===== src/rtl/csr_counter_responder.sv =====
// CSR responder for the pipeline request port: mcycle/minstret (lo/hi words),
// their read-only user aliases and mcountinhibit, answered one cycle after each request.
module csr_counter_responder #(
    parameter int CYCLE_W   = 64,
    parameter int INSTRET_W = 64
) (
    input  logic        clock,
    input  logic        reset,
    input  logic        retired,
    input  logic        csr_read,
    input  logic [2:0]  csr_modify,
    input  logic [31:0] csr_wdata,
    input  logic [11:0] csr_addr,
    output logic [31:0] csr_rdata,
    output logic        csr_valid
);

    localparam logic [11:0] ADDR_MCYCLE    = 12'hB00;
    localparam logic [11:0] ADDR_MCYCLEH   = 12'hB80;
    localparam logic [11:0] ADDR_MINSTRET  = 12'hB02;
    localparam logic [11:0] ADDR_MINSTRETH = 12'hB82;
    localparam logic [11:0] ADDR_MCOUNTINH = 12'h320;
    localparam logic [11:0] ADDR_CYCLE     = 12'hC00;
    localparam logic [11:0] ADDR_CYCLEH    = 12'hC80;
    localparam logic [11:0] ADDR_TIME      = 12'hC01;
    localparam logic [11:0] ADDR_TIMEH     = 12'hC81;
    localparam logic [11:0] ADDR_INSTRET   = 12'hC02;
    localparam logic [11:0] ADDR_INSTRETH  = 12'hC82;

    localparam logic [2:0] MOD_WRITE = 3'd1;
    localparam logic [2:0] MOD_SET   = 3'd2;
    localparam logic [2:0] MOD_CLEAR = 3'd3;

    logic [CYCLE_W-1:0]   mcycle_q, mcycle_d;
    logic [INSTRET_W-1:0] minstret_q, minstret_d;
    logic                 inh_cy_q, inh_cy_d;
    logic                 inh_ir_q, inh_ir_d;
    logic [31:0]          rdata_q, rdata_d;
    logic                 valid_q, valid_d;

    logic [63:0] mcycle_ext;
    logic [63:0] minstret_ext;
    logic        is_write;
    logic        is_active;
    logic        hit;
    logic        read_only;
    logic        legal;
    logic        do_write;
    logic        sel_cyc_lo, sel_cyc_hi;
    logic        sel_ins_lo, sel_ins_hi;
    logic        sel_inh;
    logic [31:0] old_val;
    logic [31:0] new_val;
    logic        cyc_inc;
    logic        ins_inc;
    logic [63:0] cyc_next;
    logic [63:0] ins_next;

    // Counters narrower than 64 bits read as zero-extended; hi-word writes above W fall away on truncation.
    assign mcycle_ext   = 64'(mcycle_q);
    assign minstret_ext = 64'(minstret_q);

    always_comb begin
        is_write   = (csr_modify == MOD_WRITE) || (csr_modify == MOD_SET) ||
                     (csr_modify == MOD_CLEAR);
        is_active  = csr_read || is_write;
        hit        = 1'b1;
        read_only  = 1'b0;
        sel_cyc_lo = 1'b0;
        sel_cyc_hi = 1'b0;
        sel_ins_lo = 1'b0;
        sel_ins_hi = 1'b0;
        sel_inh    = 1'b0;
        old_val    = 32'd0;
        case (csr_addr)
            ADDR_MCYCLE: begin
                sel_cyc_lo = 1'b1;
                old_val    = mcycle_ext[31:0];
            end
            ADDR_MCYCLEH: begin
                sel_cyc_hi = 1'b1;
                old_val    = mcycle_ext[63:32];
            end
            ADDR_MINSTRET: begin
                sel_ins_lo = 1'b1;
                old_val    = minstret_ext[31:0];
            end
            ADDR_MINSTRETH: begin
                sel_ins_hi = 1'b1;
                old_val    = minstret_ext[63:32];
            end
            ADDR_MCOUNTINH: begin
                sel_inh = 1'b1;
                old_val = {29'd0, inh_ir_q, 1'b0, inh_cy_q};
            end
            ADDR_CYCLE, ADDR_TIME: begin
                read_only = 1'b1;
                old_val   = mcycle_ext[31:0];
            end
            ADDR_CYCLEH, ADDR_TIMEH: begin
                read_only = 1'b1;
                old_val   = mcycle_ext[63:32];
            end
            ADDR_INSTRET: begin
                read_only = 1'b1;
                old_val   = minstret_ext[31:0];
            end
            ADDR_INSTRETH: begin
                read_only = 1'b1;
                old_val   = minstret_ext[63:32];
            end
            default: hit = 1'b0;
        endcase
        legal    = is_active && hit && !(read_only && is_write);
        do_write = legal && is_write;
    end

    always_comb begin
        new_val = old_val;
        case (csr_modify)
            MOD_WRITE: new_val = csr_wdata;
            MOD_SET:   new_val = old_val | csr_wdata;
            MOD_CLEAR: new_val = old_val & ~csr_wdata;
            default:   new_val = old_val;
        endcase
    end

    // Increments use this cycle's inhibit bits; an inhibit write only matters from the next cycle.
    always_comb begin
        cyc_inc  = !inh_cy_q;
        ins_inc  = retired && !inh_ir_q;

        cyc_next = cyc_inc ? 64'(mcycle_q + CYCLE_W'(1)) : mcycle_ext;
        if (do_write && sel_cyc_lo) begin
            cyc_next = {mcycle_ext[63:32], new_val};
        end else if (do_write && sel_cyc_hi) begin
            cyc_next = {new_val, mcycle_ext[31:0] + {31'd0, cyc_inc}};
        end

        ins_next = ins_inc ? 64'(minstret_q + INSTRET_W'(1)) : minstret_ext;
        if (do_write && sel_ins_lo) begin
            ins_next = {minstret_ext[63:32], new_val};
        end else if (do_write && sel_ins_hi) begin
            ins_next = {new_val, minstret_ext[31:0] + {31'd0, ins_inc}};
        end

        mcycle_d   = cyc_next[CYCLE_W-1:0];
        minstret_d = ins_next[INSTRET_W-1:0];
    end

    always_comb begin
        inh_cy_d = inh_cy_q;
        inh_ir_d = inh_ir_q;
        if (do_write && sel_inh) begin
            inh_cy_d = new_val[0];
            inh_ir_d = new_val[2];
        end
        valid_d = legal;
        rdata_d = legal ? old_val : 32'd0;
    end

    always_ff @(posedge clock) begin
        if (reset) begin
            mcycle_q   <= '0;
            minstret_q <= '0;
            inh_cy_q   <= 1'b0;
            inh_ir_q   <= 1'b0;
            rdata_q    <= 32'd0;
            valid_q    <= 1'b0;
        end else begin
            mcycle_q   <= mcycle_d;
            minstret_q <= minstret_d;
            inh_cy_q   <= inh_cy_d;
            inh_ir_q   <= inh_ir_d;
            rdata_q    <= rdata_d;
            valid_q    <= valid_d;
        end
    end

    assign csr_rdata = rdata_q;
    assign csr_valid = valid_q;

endmodule


===== config.mk =====
export PLATFORM = asap7
export DESIGN_NAME = csr_counter_responder
export DESIGN_NICKNAME = d
export VERILOG_FILES = /design/src/rtl/csr_counter_responder.sv
export SDC_FILE = /design/constraint.sdc
export NUM_CORES = 1
export LEC_CHECK = 0
export BUFFER_PORTS_ARGS = -buffer_cell BUFx2_ASAP7_75t_R
export CAP_MARGIN = 20
export CELL_PAD_IN_SITES_DETAIL_PLACEMENT = 1
export CELL_PAD_IN_SITES_GLOBAL_PLACEMENT = 2
export CORE_MARGIN = 2
export CORE_UTILIZATION = 40
export CORNER = TC
export CTS_BUF_LIST = BUFx16f_ASAP7_75t_R
export CTS_CLUSTER_DIAMETER = 50
export DETAILED_ROUTE_END_ITERATION = 16
export PLACE_DENSITY_LB_ADDON = 0.1
export REMOVE_ABC_BUFFERS = 1
export SLEW_MARGIN = 15
export SYNTH_ARGS = -nofsm -noshare
export SYNTH_HDL_FRONTEND = slang
export SYNTH_SLANG_ARGS = --single-unit

===== constraint.sdc =====
# times in ps, capacitances in fF
create_clock -name clock -period 630 [get_ports clock]
set_clock_uncertainty 10 [all_clocks]
set_input_delay 94.5 -clock clock [delete_from_list [all_inputs] [get_ports clock]]
set_output_delay 94.5 -clock clock [all_outputs]
set_load 5 [all_outputs]

==> results of run 1 <==
worst register-to-register path: stages (launching register included):
cell and delay (ps):
DFFHQNx1 74, OR5x1 62, OR4x2 64, OR3x1 50, OR4x1 74, OR5x1 80, OR4x1 45, OA21x2 18
OA211x2 31
state kept, by name (all words and copies together), names as in the netlist:
register	flops
mcycle_ext	64
minstret_ext	64
csr_rdata	32
csr_valid	1
inh_cy_q	1
inh_ir_q	1
area by class of cell:
cell class | instances | area [sq um]
clock inverter | 9 | 1.225
fill | 2562 | 225.2
inverter | 115 | 5.045
tap | 148 | 4.316
timing repair buffer | 109 | 8.500
clock buffer | 23 | 7.377
multi-input combinational | 979 | 105.4
sequential | 163 | 47.53
cell families after synthesis:
family          Yosys count  share of synthesized area
simple gates            471                     0.2651
compound gates          484                     0.3482
buf+inv                 218                    0.07629
flops                   163                     0.2872
xor+xnor                 24                    0.02326
stage by stage:
step	power (uW)	area, sq um	setup WS (ps)	utilization
final	779.4	179.3	114.1	0.4433
after global routing	792.0	179.3	106.9	0.4433
after global placement	378.2	170.7	113.4	0.4220
after CTS	779.8	179.3	119.1	0.4433
after detailed placement	378.2	170.7	109.5	0.4220
after floorplan	355.0	157.9	23.76	-
cell usage in the layout (no fill, tap or decap), drive strengths merged, types with 6 or more instances in the layout:
master,netlist,final
AOI21,13,13
OR5,33,33
OR2,41,41
AND2,58,58
XNOR2,10,10
AO222,9,9
OAI22,30,30
DFFHQN,163,163
OA222,25,25
AO32,42,42
XOR2,14,14
AOI211,16,16
INV,115,122
NOR3,6,6
OR4,64,64
OA211,48,48
NOR2,51,51
AOI22,10,10
OA21,66,66
AND3,36,36
AO22,12,12
BUF,103,132
AO21,112,112
NAND2,64,64
OR3,109,109
OAI21,84,84
per-layer routing:
layer	GRT usage	up-vias	wire [um]
M2	0.2763	8327	2356
M3	0.2274	980	2770
M1	-	5127	-
M6	0	2	8
M5	0.02396	5	148
M4	0.03775	103	603
M7	0	-	3
path summary, 6_finish.rpt:
| path | endpoint | cells past startpoint | slack [ps] | start |
|---|---|---|---|---|
| max | minstret_ext[63] | 8 | 114 | minstret_ext[6] |
| min | mcycle_ext[50] | 1 | 60 | mcycle_ext[50] |
| max reg2reg | minstret_ext[63] | 8 | 114 | minstret_ext[6] |
| min reg2reg | mcycle_ext[50] | 1 | 60 | mcycle_ext[50] |
power groups by stage:
stage	logic (uW)	clock network [uW]	registers, uW
2_1_floorplan	33.0	0	322
3_3_place_gp	55.3	0	323
3_5_place_dp	55.3	0	323
4_1_cts	55.4	410	314
5_1_grt	57.9	420	314
6_report	55.7	409	314
==> summary.md, run 1 <==
| Metric | Value |
|---|---|
| CP endpoint kind | `flip-flop` |
| Final Hold Viols | `0` |
| Die W | `24.34 um` |
| Switch Pwr | `194.4 uW` |
| Crit path max fanout | `9` |
| First-pass GRT wire length | `8.291 mm` |
| Total CTS buffers | `17` |
| Seq/Total Area, Yosys | `0.2872` |
| Max-cap violation count | `0` |
| Post-synth top area share | `0.2872` |
| Post-Syn Instances | `1360` |
| Detailed Routing Iterations Pass 1 | `4` |
| RD Place Congestion | `0.6088` |
| FP Rows | `74` |
| Sequence of cells on the critical path | `OR5x1 -> OR4x2 -> OR3x1 -> OR4x1 -> OR5x1 -> OR4x1 -> OA21x2 -> OA211x2` |
| Endpoints failing setup | `0` |
| Vias per Instance | `9.408` |
| Worst skew pair latency | `65 ps` |
| # resized after CTS | `0` |
| Minimum clock period | `515.9 ps` |
| Via Count | `14544` |
| Achievable frequency | `1.938 GHz` |
| DRC errors left | `0` |
| TritonCTS clock tree | `built` |
| I/O Pins | `84` |
| Synth Register Bits | `163` |
| Number of library cell types mapped by synthesis | `38` |
| DIE AREA | `592.5 sq um` |
| Worst Path Arrival | `560 ps` |
| Core area | `404.6 sq um` |
| Pwr per Cell Area | `4346 nW/um^2` |
| Fin. max-slew vios | `0` |
| Grt ovf | `0` |
| Port Buffers | `83` |
| Crit-path max cell delay | `76 ps` |
| Routed len/inst | `3.810 um` |
| Post-CTS Hold Buffers | `0` |
| Post-route ant nets | `0` |
| Crit path max-delay cell type | `OR5x1` |
| Final WL | `5.890 mm` |
| Crit path kind | `reg -> reg` |
| Top post-synthesis cells by area | `DFFHQNx1 29%, AO21x1 5.9%, OAI21x1 5.9%` |
| RSZ-0062 raised after global routing | `false` |
| Die Height | `24.34 um` |
| Lkg Pwr | `0.1739 uW` |
| Setup TNS | `0 ps` |
| Final Net Count | `1436` |
| Post-synth ARST share | `0` |
| Clk buf depth | `2` |
| Pin count of the biggest net entering global routing | `51` |
| Comb pwr share | `0.071` |
| Pin slew with the least headroom to its limit | `241.0 ps` |
| Worst min path class | `reg -> reg` |
| Max rail drop VDD | `2.199 mV` |
| Crit path buffers/inverters | `0` |
| P_int | `584.9 uW` |
| Hold_ws | `59.81 ps` |
| Relative slew slack | `0.2468` |
| Overall Global Routing Usage | `0.1163` |
| H-tree depth | `4` |
| Top cells by count, synth | `163 x DFFHQNx1, 115 x INVx1, 112 x AO21x1, 109 x OR3x1, 101 x BUFx2` |
| Flop pwr share | `0.403` |
| Post-route insts no fill | `1546` |
| Share of cells above drive strength 1 | `0.3040` |
| Ant diodes | `0` |
| Top-count cell post-synth | `DFFHQNx1` |
| Buffer count from post-CTS setup fixing | `0` |
| DR iter-0 viols | `384` |
| Synth warnings | `1` |
| Tcrit/Tclk final | `0.8189` |
| Startpoint types | `flip-flop` |
| Hpwl dp | `4.387 mm` |
| Syn avg cell area | `0.1217 sq um` |
| Post-synth top area cell | `DFFHQNx1` |
| Num Clock Sinks | `163` |
| Sw frac | `0.2494` |
| Starting Density | `0.4091` |
| Clk pwr share | `0.525` |
| Area grow syn2layout | `8.360%` |
| Clock root buffer master | `BUFx16f` |
| Req. time, crit path | `674 ps` |
| Top FF cell, synth | `DFFHQNx1` |
| Mapped Area | `165.5 sq um` |
| Clk slew on worst S/H paths | `14 ps` |
| Vias in the first global route | `12490` |
| Placed insts | `1514` |
| Status | `complete, no violations` |
| CP top delay family | `simple AND/OR/NAND/NOR gates` |
Note: power is estimated with default switching activity, not from simulation.
==> run 2, diff against run 1 <==
--- a/config.mk
+++ b/config.mk
@@ -10,7 +10,7 @@
 export CELL_PAD_IN_SITES_DETAIL_PLACEMENT = 1
 export CELL_PAD_IN_SITES_GLOBAL_PLACEMENT = 2
 export CORE_MARGIN = 2
-export CORE_UTILIZATION = 40
+export CORE_UTILIZATION = 36
 export CORNER = TC
 export CTS_BUF_LIST = BUFx16f_ASAP7_75t_R
 export CTS_CLUSTER_DIAMETER = 50
==> constraint.sdc (replaced) <==
# times in ps, capacitances in fF
create_clock -name clock -period 450 [get_ports clock]
set_clock_uncertainty 10 [all_clocks]
set_input_delay 67.5 -clock clock [delete_from_list [all_inputs] [get_ports clock]]
set_output_delay 67.5 -clock clock [all_outputs]
set_load 5 [all_outputs]
==> run 2 against run 1 <==
Effect of this change:
- cell count rose by 9.0%
- first-iteration DRC count decreased by 16%
- global-route usage down 0.29 points
- hold slack worse by 8.5 ps
- register-to-register slack got worse by 100 ps
- combinational power up 59%
==> summary.md, run 2 (same netlist as run 1, synthesis figures left out) <==
| Metric | Value |
|---|---|
| Status | `complete, no violations` |
| Share of cells above drive strength 1 | `0.3643 (+0.06028)` |
| Starting Density | `0.3675 (-0.04156)` |
| Final Net Count | `1567 (+9.1%)` |
| Placed cell areas | `183.1 sq um (+7.3%)` |
| Crit-path max cell delay | `59 ps (-17 ps)` |
| Port Buffers | `83 (unchanged)` |
| CP endpoint | `mcycle_ext[51]` |
| Commonest cells after routing, fill and taps aside | `163 x DFFHQNx1, 140 x BUFx3, 114 x INVx1` |
| Startpoint types | `flip-flop` |
| Routed len/inst | `3.706 um (-2.7%)` |
| DRC errors left | `0 (unchanged)` |
| CP top delay family | `simple AND/OR/NAND/NOR gates` |
| Reg2reg setup slack | `10 ps (-104 ps)` |
| TritonCTS clock tree | `built` |
| Fin util | `0.4234 (-0.01991)` |
| Detailed Routing Iterations Pass 1 | `4 (unchanged)` |
| Ant diodes | `0 (unchanged)` |
| R2R Path Start | `mcycle_ext[10]` |
| FP Rows | `78 (+5.4%)` |
| Minimum clock period | `439.6 ps (-76.31 ps)` |
| Fin area | `190.7 sq um (+6.3%)` |
| Pwr per Cell Area | `5493 nW/um^2 (+26%)` |
| Req. time, crit path | `481 ps (-193 ps)` |
| Final WL | `6.245 mm (+6.0%)` |
| CP endpoint kind | `flip-flop` |
| Worst min path class | `in -> reg` |
| RD Place Congestion | `0.6109 (+0.34%)` |
| Tcrit/Tclk final | `0.9769 (+0.1580)` |
| Clk slew on worst S/H paths | `13 ps (about the same)` |
| Max-cap violation count | `0 (unchanged)` |
| Crit path kind | `reg -> reg` |
| Via Count | `15290 (+5.1%)` |
| Pin count of the biggest net entering global routing | `51 (unchanged)` |
| Clk buf depth | `2 (unchanged)` |
| Vias per Instance | `9.074 (-3.5%)` |
| Worst Path Arrival | `470 ps (-89 ps)` |
| CP Depth | `8 (unchanged)` |
| RSZ-0062 raised after global routing | `false` |
| I/O Pins | `84 (unchanged)` |
| DR iter-0 viols | `321 (-16%)` |
| DIE AREA | `647.2 sq um (+9.2%)` |
| Area grow syn2layout | `15.20%` |
| Die Height | `25.44 um (+4.5%)` |
| Hpwl dp | `4.758 mm (+8.5%)` |
| First-pass GRT wire length | `8.780 mm (+5.9%)` |
| PnR worst setup slack | `10.41 ps (-103.7 ps)` |
| Total CTS buffers | `17 (unchanged)` |
| Core area | `450.3 sq um (+11%)` |
| Endpoints failing setup | `0 (unchanged)` |
| Final Hold Viols | `0 (unchanged)` |
| Die W | `25.44 um (+4.5%)` |
| Sequence of cells on the critical path | `OR4x1 -> OR5x1 -> OR4x2 -> OR3x1 -> OR5x1 -> AO21x1 -> OA211x2 -> AOI211x1` |
| Pin slew with the least headroom to its limit | `154.4 ps (-86.61 ps)` |
| Achievable frequency | `2.275 GHz (+17%)` |
| Crit path max fanout | `8 (-1)` |
| Hold Path Cell Cnt | `4 (+3)` |
| CP most frequent cell | `OR5x1` |
| Cells on worst reg2reg path | `8 (unchanged)` |
| Max rail drop VDD | `3.947 mV (+80%)` |
| DP Worst Slack | `6.478 ps (-103.0 ps)` |
| Setup TNS | `0 ps (unchanged)` |
| Overall Global Routing Usage | `0.1133 (-0.002936)` |
| Lkg Pwr | `0.2008 uW (+15%)` |
| Relative slew slack | `0.5175 (+0.2706)` |
| Hold_ws | `51.33 ps (-8.478 ps)` |
| Fin. max-slew vios | `0 (unchanged)` |
| Grt ovf | `0 (unchanged)` |
| Clock root buffer master | `BUFx16f` |
| RR Endpoint | `mcycle_ext[51]` |
| Setup crit start | `mcycle_ext[10]` |
| H-tree depth | `4 (unchanged)` |
| Post-route ant nets | `0 (unchanged)` |
| Crit path buffers/inverters | `0 (unchanged)` |
| Worst skew pair latency | `65 ps (about the same)` |
| Post-CTS Hold Buffers | `0 (unchanged)` |
| Crit path max-delay cell type | `OR4x2` |
| Vias in the first global route | `13140 (+5.2%)` |
| Commonest non-fill, non-tap cell in the layout | `DFFHQNx1` |
| Num Clock Sinks | `163 (unchanged)` |
==> run 2: where the power goes <==
part           leakage, uW  switching (uW)  internal, uW
sequential          0.0357            2.40           435
clock               0.0112             207           313
combinational        0.154            57.7          30.8
==> run 2: area by class of cell <==
cell class | instances | area [sq um]
Timing Repair Buffer | 240 | 20.83
Multi-Input combinational cell | 979 | 105.4
Fill cell | 2886 | 259.7
Clock inverter | 12 | 0.9185
Clock buffer | 20 | 6.415
Sequential cell | 163 | 47.53
Tap cell | 156 | 4.549
Inverter | 115 | 5.045
==> run 2: routing by layer <==
metal	vias up	global-route usage	wire, um
M3	982	0.2172	2901
M4	102	0.03009	559
M2	8817	0.2800	2637
M7	-	0	0
M5	0	0.02385	147
M1	5389	-	-
M6	0	0	0
==> run 2: worst min-delay path: stages <==
cell and delay [ps]:
BUFx2 17, AOI22x1 22, OAI21x1 12, AO32x1 18
==> run 2: what timing repair did <==
action                     4_1_cts  5_1_grt
gates resized for setup          0        1
setup buffers                    0        2
setup endpoints to repair        0        1
hold endpoints to repair         0        0
==> run 2: worst min path at each step <==
stage / slack [ps] / start / endpoint
5_1_grt: 50 / csr_wdata[29] / mcycle_ext[61]
4_1_cts: 48 / csr_wdata[29] / mcycle_ext[61]
3_3_place_gp: 59 / mcycle_ext[51] / mcycle_ext[51]
2_1_floorplan: 52 / reset / mcycle_ext[19]
6_report: 51 / csr_wdata[29] / mcycle_ext[61]
3_5_place_dp: 60 / mcycle_ext[51] / mcycle_ext[51]
==> run 2: per-stage QoR <==
stage | total power, uW | std cells
after floorplan | 497.0 | 1257
after global placement | 536.9 | 1651
after detailed placement | 537.1 | 1651
after CTS | 1051 | 1683
after global routing | 1068 | 1685
final | 1047 | 1685
==> run 3, diff against run 2 <==
--- a/config.mk
+++ b/config.mk
@@ -5,6 +5,7 @@
 export SDC_FILE = /design/constraint.sdc
 export NUM_CORES = 1
 export LEC_CHECK = 0
+export ABC_AREA = 1
 export BUFFER_PORTS_ARGS = -buffer_cell BUFx2_ASAP7_75t_R
 export CAP_MARGIN = 20
 export CELL_PAD_IN_SITES_DETAIL_PLACEMENT = 1
==> run 3 against run 2 <==
Effect of this change:
- clock power rose by 3.8%
- maximum frequency grew 3.3%
- total power increased by 7.6%
- sequential share of layout area shrank 6.9 points
- first-iteration DRC count decreased by 30%
- global-route usage about the same
- non-clock buffer count rose by 15
- area after synthesis up 40%
- final area up 38%
- utilization is 0.90 points lower
- clock-buffer cell count up 1
- largest cell class unchanged
==> summary.md, run 3 <==
| Metric | Value |
|---|---|
| Status | `complete, no violations` |
| Relative slew slack | `0.5100 (-0.007449)` |
| Via Count | `19688 (+29%)` |
| CP endpoint kind | `flip-flop` |
| Final Net Count | `2349 (+50%)` |
| Max-cap violation count | `0 (unchanged)` |
| Post-CTS Hold Buffers | `0 (unchanged)` |
| Pin slew with the least headroom to its limit | `156.8 ps (+2.384 ps)` |
| Top FF cell, synth | `DFFHQNx1` |
| Hold Crit Start | `reset` |
| Buffer count from post-CTS setup fixing | `0 (unchanged)` |
| Worst min path class | `in -> reg` |
| Lkg Pwr | `0.2656 uW (+32%)` |
| Crit path max-delay cell type | `DFFHQNx1` |
| Req. time, crit path | `488 ps (+8 ps)` |
| Commonest cells after routing, fill and taps aside | `335 x NOR2x1, 268 x INVx1, 235 x AOI21x1` |
| Achievable frequency | `2.350 GHz (+3.3%)` |
| Crit path max fanout | `7 (-1)` |
| Setup crit start | `mcycle_ext[0]` |
| Final Hold Viols | `0 (unchanged)` |
| Top post-synthesis cells by area | `DFFHQNx1 20%, NOR2x1 13%, AOI21x1 12%` |
| Flop pwr share | `0.396 (-0.022)` |
| Num Clock Sinks | `163 (unchanged)` |
| RSZ-0062 raised after global routing | `false` |
| Synth Register Bits | `163 (unchanged)` |
| Post-route ant nets | `0 (unchanged)` |
| Max rail drop VDD | `4.060 mV (+2.8%)` |
| Mapped Area | `232.5 sq um (+40%)` |
| Top-count cell post-synth | `NOR2x1` |
| Setup TNS | `0 ps (unchanged)` |
| Post-synth ARST share | `0 (unchanged)` |
| Hpwl dp | `6.671 mm (+40%)` |
| Worst Path Arrival | `464 ps (-6 ps)` |
| Cells on worst reg2reg path | `11 (+3)` |
| Worst skew pair latency | `66 ps (about the same)` |
| Hold_ws | `39.52 ps (-11.81 ps)` |
| Tcrit/Tclk final | `0.9457 (-0.03123)` |
| Port Buffers | `83 (unchanged)` |
| I/O Pins | `84 (unchanged)` |
| Clk buf depth | `2 (unchanged)` |
| R2R Path Start | `mcycle_ext[0]` |
| Sequence of cells on the critical path | `NOR2x1 -> AND3x1 -> INVx1 -> NOR2x1 -> NAND2x1 -> NOR3x1 -> NAND2x1 -> OR3x1 -> AOI21x1 -> OAI21x1 -> AOI21x1` |
| Die Height | `29.41 um (+16%)` |
| Die W | `29.41 um (+16%)` |
| Share of cells above drive strength 1 | `0.2537 (-0.1106)` |
| RD Place Congestion | `0.6324 (+3.5%)` |
| Ant diodes | `0 (unchanged)` |
| TritonCTS clock tree | `built` |
| Pin count of the biggest net entering global routing | `43 (-16%)` |
| Routed len/inst | `3.251 um (-12%)` |
| DR iter-0 viols | `224 (-30%)` |
| Startpoint types | `flip-flop` |
| Vias per Instance | `7.742 (-15%)` |
| Post-synth top area share | `0.2044 (-0.08276)` |
| Hold Path Cell Cnt | `2 (-2)` |
| Detailed Routing Iterations Pass 1 | `4 (unchanged)` |
| # resized after CTS | `0 (unchanged)` |
| DRC errors left | `0 (unchanged)` |
| Sw frac | `0.2723 (+0.01693)` |
| Fin util | `0.4144 (-0.008965)` |
| DIE AREA | `865.2 sq um (+34%)` |
| Seq/Total Area, Yosys | `0.2044 (-0.08276)` |
| Clk pwr share | `0.480 (-0.017)` |
| Comb pwr share | `0.123 (+0.038)` |
| Switch Pwr | `306.9 uW (+15%)` |
| Minimum clock period | `425.5 ps (-14.05 ps)` |
| Pwr per Cell Area | `4277 nW/um^2 (-22%)` |
| Clk slew on worst S/H paths | `15 ps (+2 ps)` |
| Fillers | `4258 (+48%)` |
| Total CTS buffers | `17 (unchanged)` |
| Fin. max-slew vios | `0 (unchanged)` |
| Post-Syn Instances | `2130 (+57%)` |
| Crit-path max cell delay | `68 ps (+10 ps)` |
| Syn avg cell area | `0.1092 sq um (-10%)` |
| Number of library cell types mapped by synthesis | `33 (-13%)` |
| Post-synth top area cell | `DFFHQNx1` |
| Top cells by count, synth | `335 x NOR2x1, 268 x INVx1, 235 x AOI21x1, 224 x NAND2x1, 163 x DFFHQNx1` |
| First-pass GRT wire length | `11.65 mm (+33%)` |
| Synth warnings | `1 (unchanged)` |
| Area grow syn2layout | `13.34%` |
| Crit path kind | `reg -> reg` |
| Final WL | `8.267 mm (+32%)` |
| Core area | `635.9 sq um (+41%)` |
| P_int | `819.9 uW (+5.2%)` |
| FP Rows | `93 (+19%)` |
| Endpoints failing setup | `0 (unchanged)` |
| Overall Global Routing Usage | `0.1133 (about the same)` |
| H-tree depth | `4 (unchanged)` |
| Commonest non-fill, non-tap cell in the layout | `NOR2x1` |
| Starting Density | `0.3656 (-0.001884)` |
| Grt ovf | `0 (unchanged)` |
| Clock root buffer master | `BUFx16f` |
| Vias in the first global route | `17869 (+36%)` |
==> run 3: cell count changes after synthesis, sizes merged, moves of 41 or more <==
cell,previous run,this run
AND2,58,115
AND3,36,99
AO32,42,0
AOI21,13,235
AOI22,10,51
INV,115,271
NAND2,64,227
NOR2,51,336
OA211,48,0
OR3,109,11
OR4,64,23
XOR2,14,109
==> run 3: cells by family after synthesis <==
family / synth area share
AOI/OAI and AO/OA: 0.2899
xor gates and xnor gates: 0.07587
buffers and inverters: 0.08559
DFF: 0.2044
and+or+nand+nor: 0.3442
==> run 3: path summary, 6_finish.rpt <==
kind / endpoint / slack, ps
max reg2reg: mcycle_ext[61] / 24
min: minstret_ext[28] / 40
max: mcycle_ext[61] / 24
min reg2reg: minstret_ext[62] / 57
==> run 3: final cells by class <==
cell class | instances | area (sq um) | share of cell area
Clock buffer | 21 | 6.736 | 0.02556
Clock inverter | 10 | 0.9769 | 0.003707
Inverter | 271 | 11.94 | 0.04531
Multi-Input combinational cell | 1590 | 165.1 | 0.6264
Sequential cell | 163 | 47.53 | 0.1804
Tap cell | 233 | 6.794 | 0.02578
Timing Repair Buffer | 255 | 24.47 | 0.09284
==> run 3: per-stage QoR <==
| step | worst slack, ps | cell area [sq um] | std cells | power (uW) |
|---|---|---|---|---|
| CTS | 29.42 | 263.5 | 2543 | 1133 |
| floorplan | -709.3 | 224.5 | 2024 | 540.0 |
| global route | 10.09 | 263.5 | 2543 | 1151 |
| detailed placement | -11.02 | 255.8 | 2512 | 597.4 |
| global placement | -6.172 | 255.8 | 2512 | 596.4 |
| finish | 24.46 | 263.5 | 2543 | 1127 |
==> run 3: worst max-delay path, delay by kind of cell, from the launching register on <==
family / cells / cell delay [ps]
simple gates: 7 / 263
flops: 1 / 68
buf+inv: 1 / 20
compound gates: 3 / 43
==> run 3: metal layers <==
layer,GRT usage,vias to the layer above,wire [um]
M4,0.02075,151,532
M5,0.02290,2,207
M1,-,7285,-
M7,0,-,0
M6,0,0,0
M3,0.2450,914,4219
M2,0.2560,11336,3308
==> run 3: power by group through the flow <==
stage	sequential, uW	combinational (uW)	clock, uW
after detailed placement	459	139	0
after global placement	459	138	0
after CTS	447	139	547
after global routing	446	144	560
after floorplan	457	82.8	0
final	447	139	541
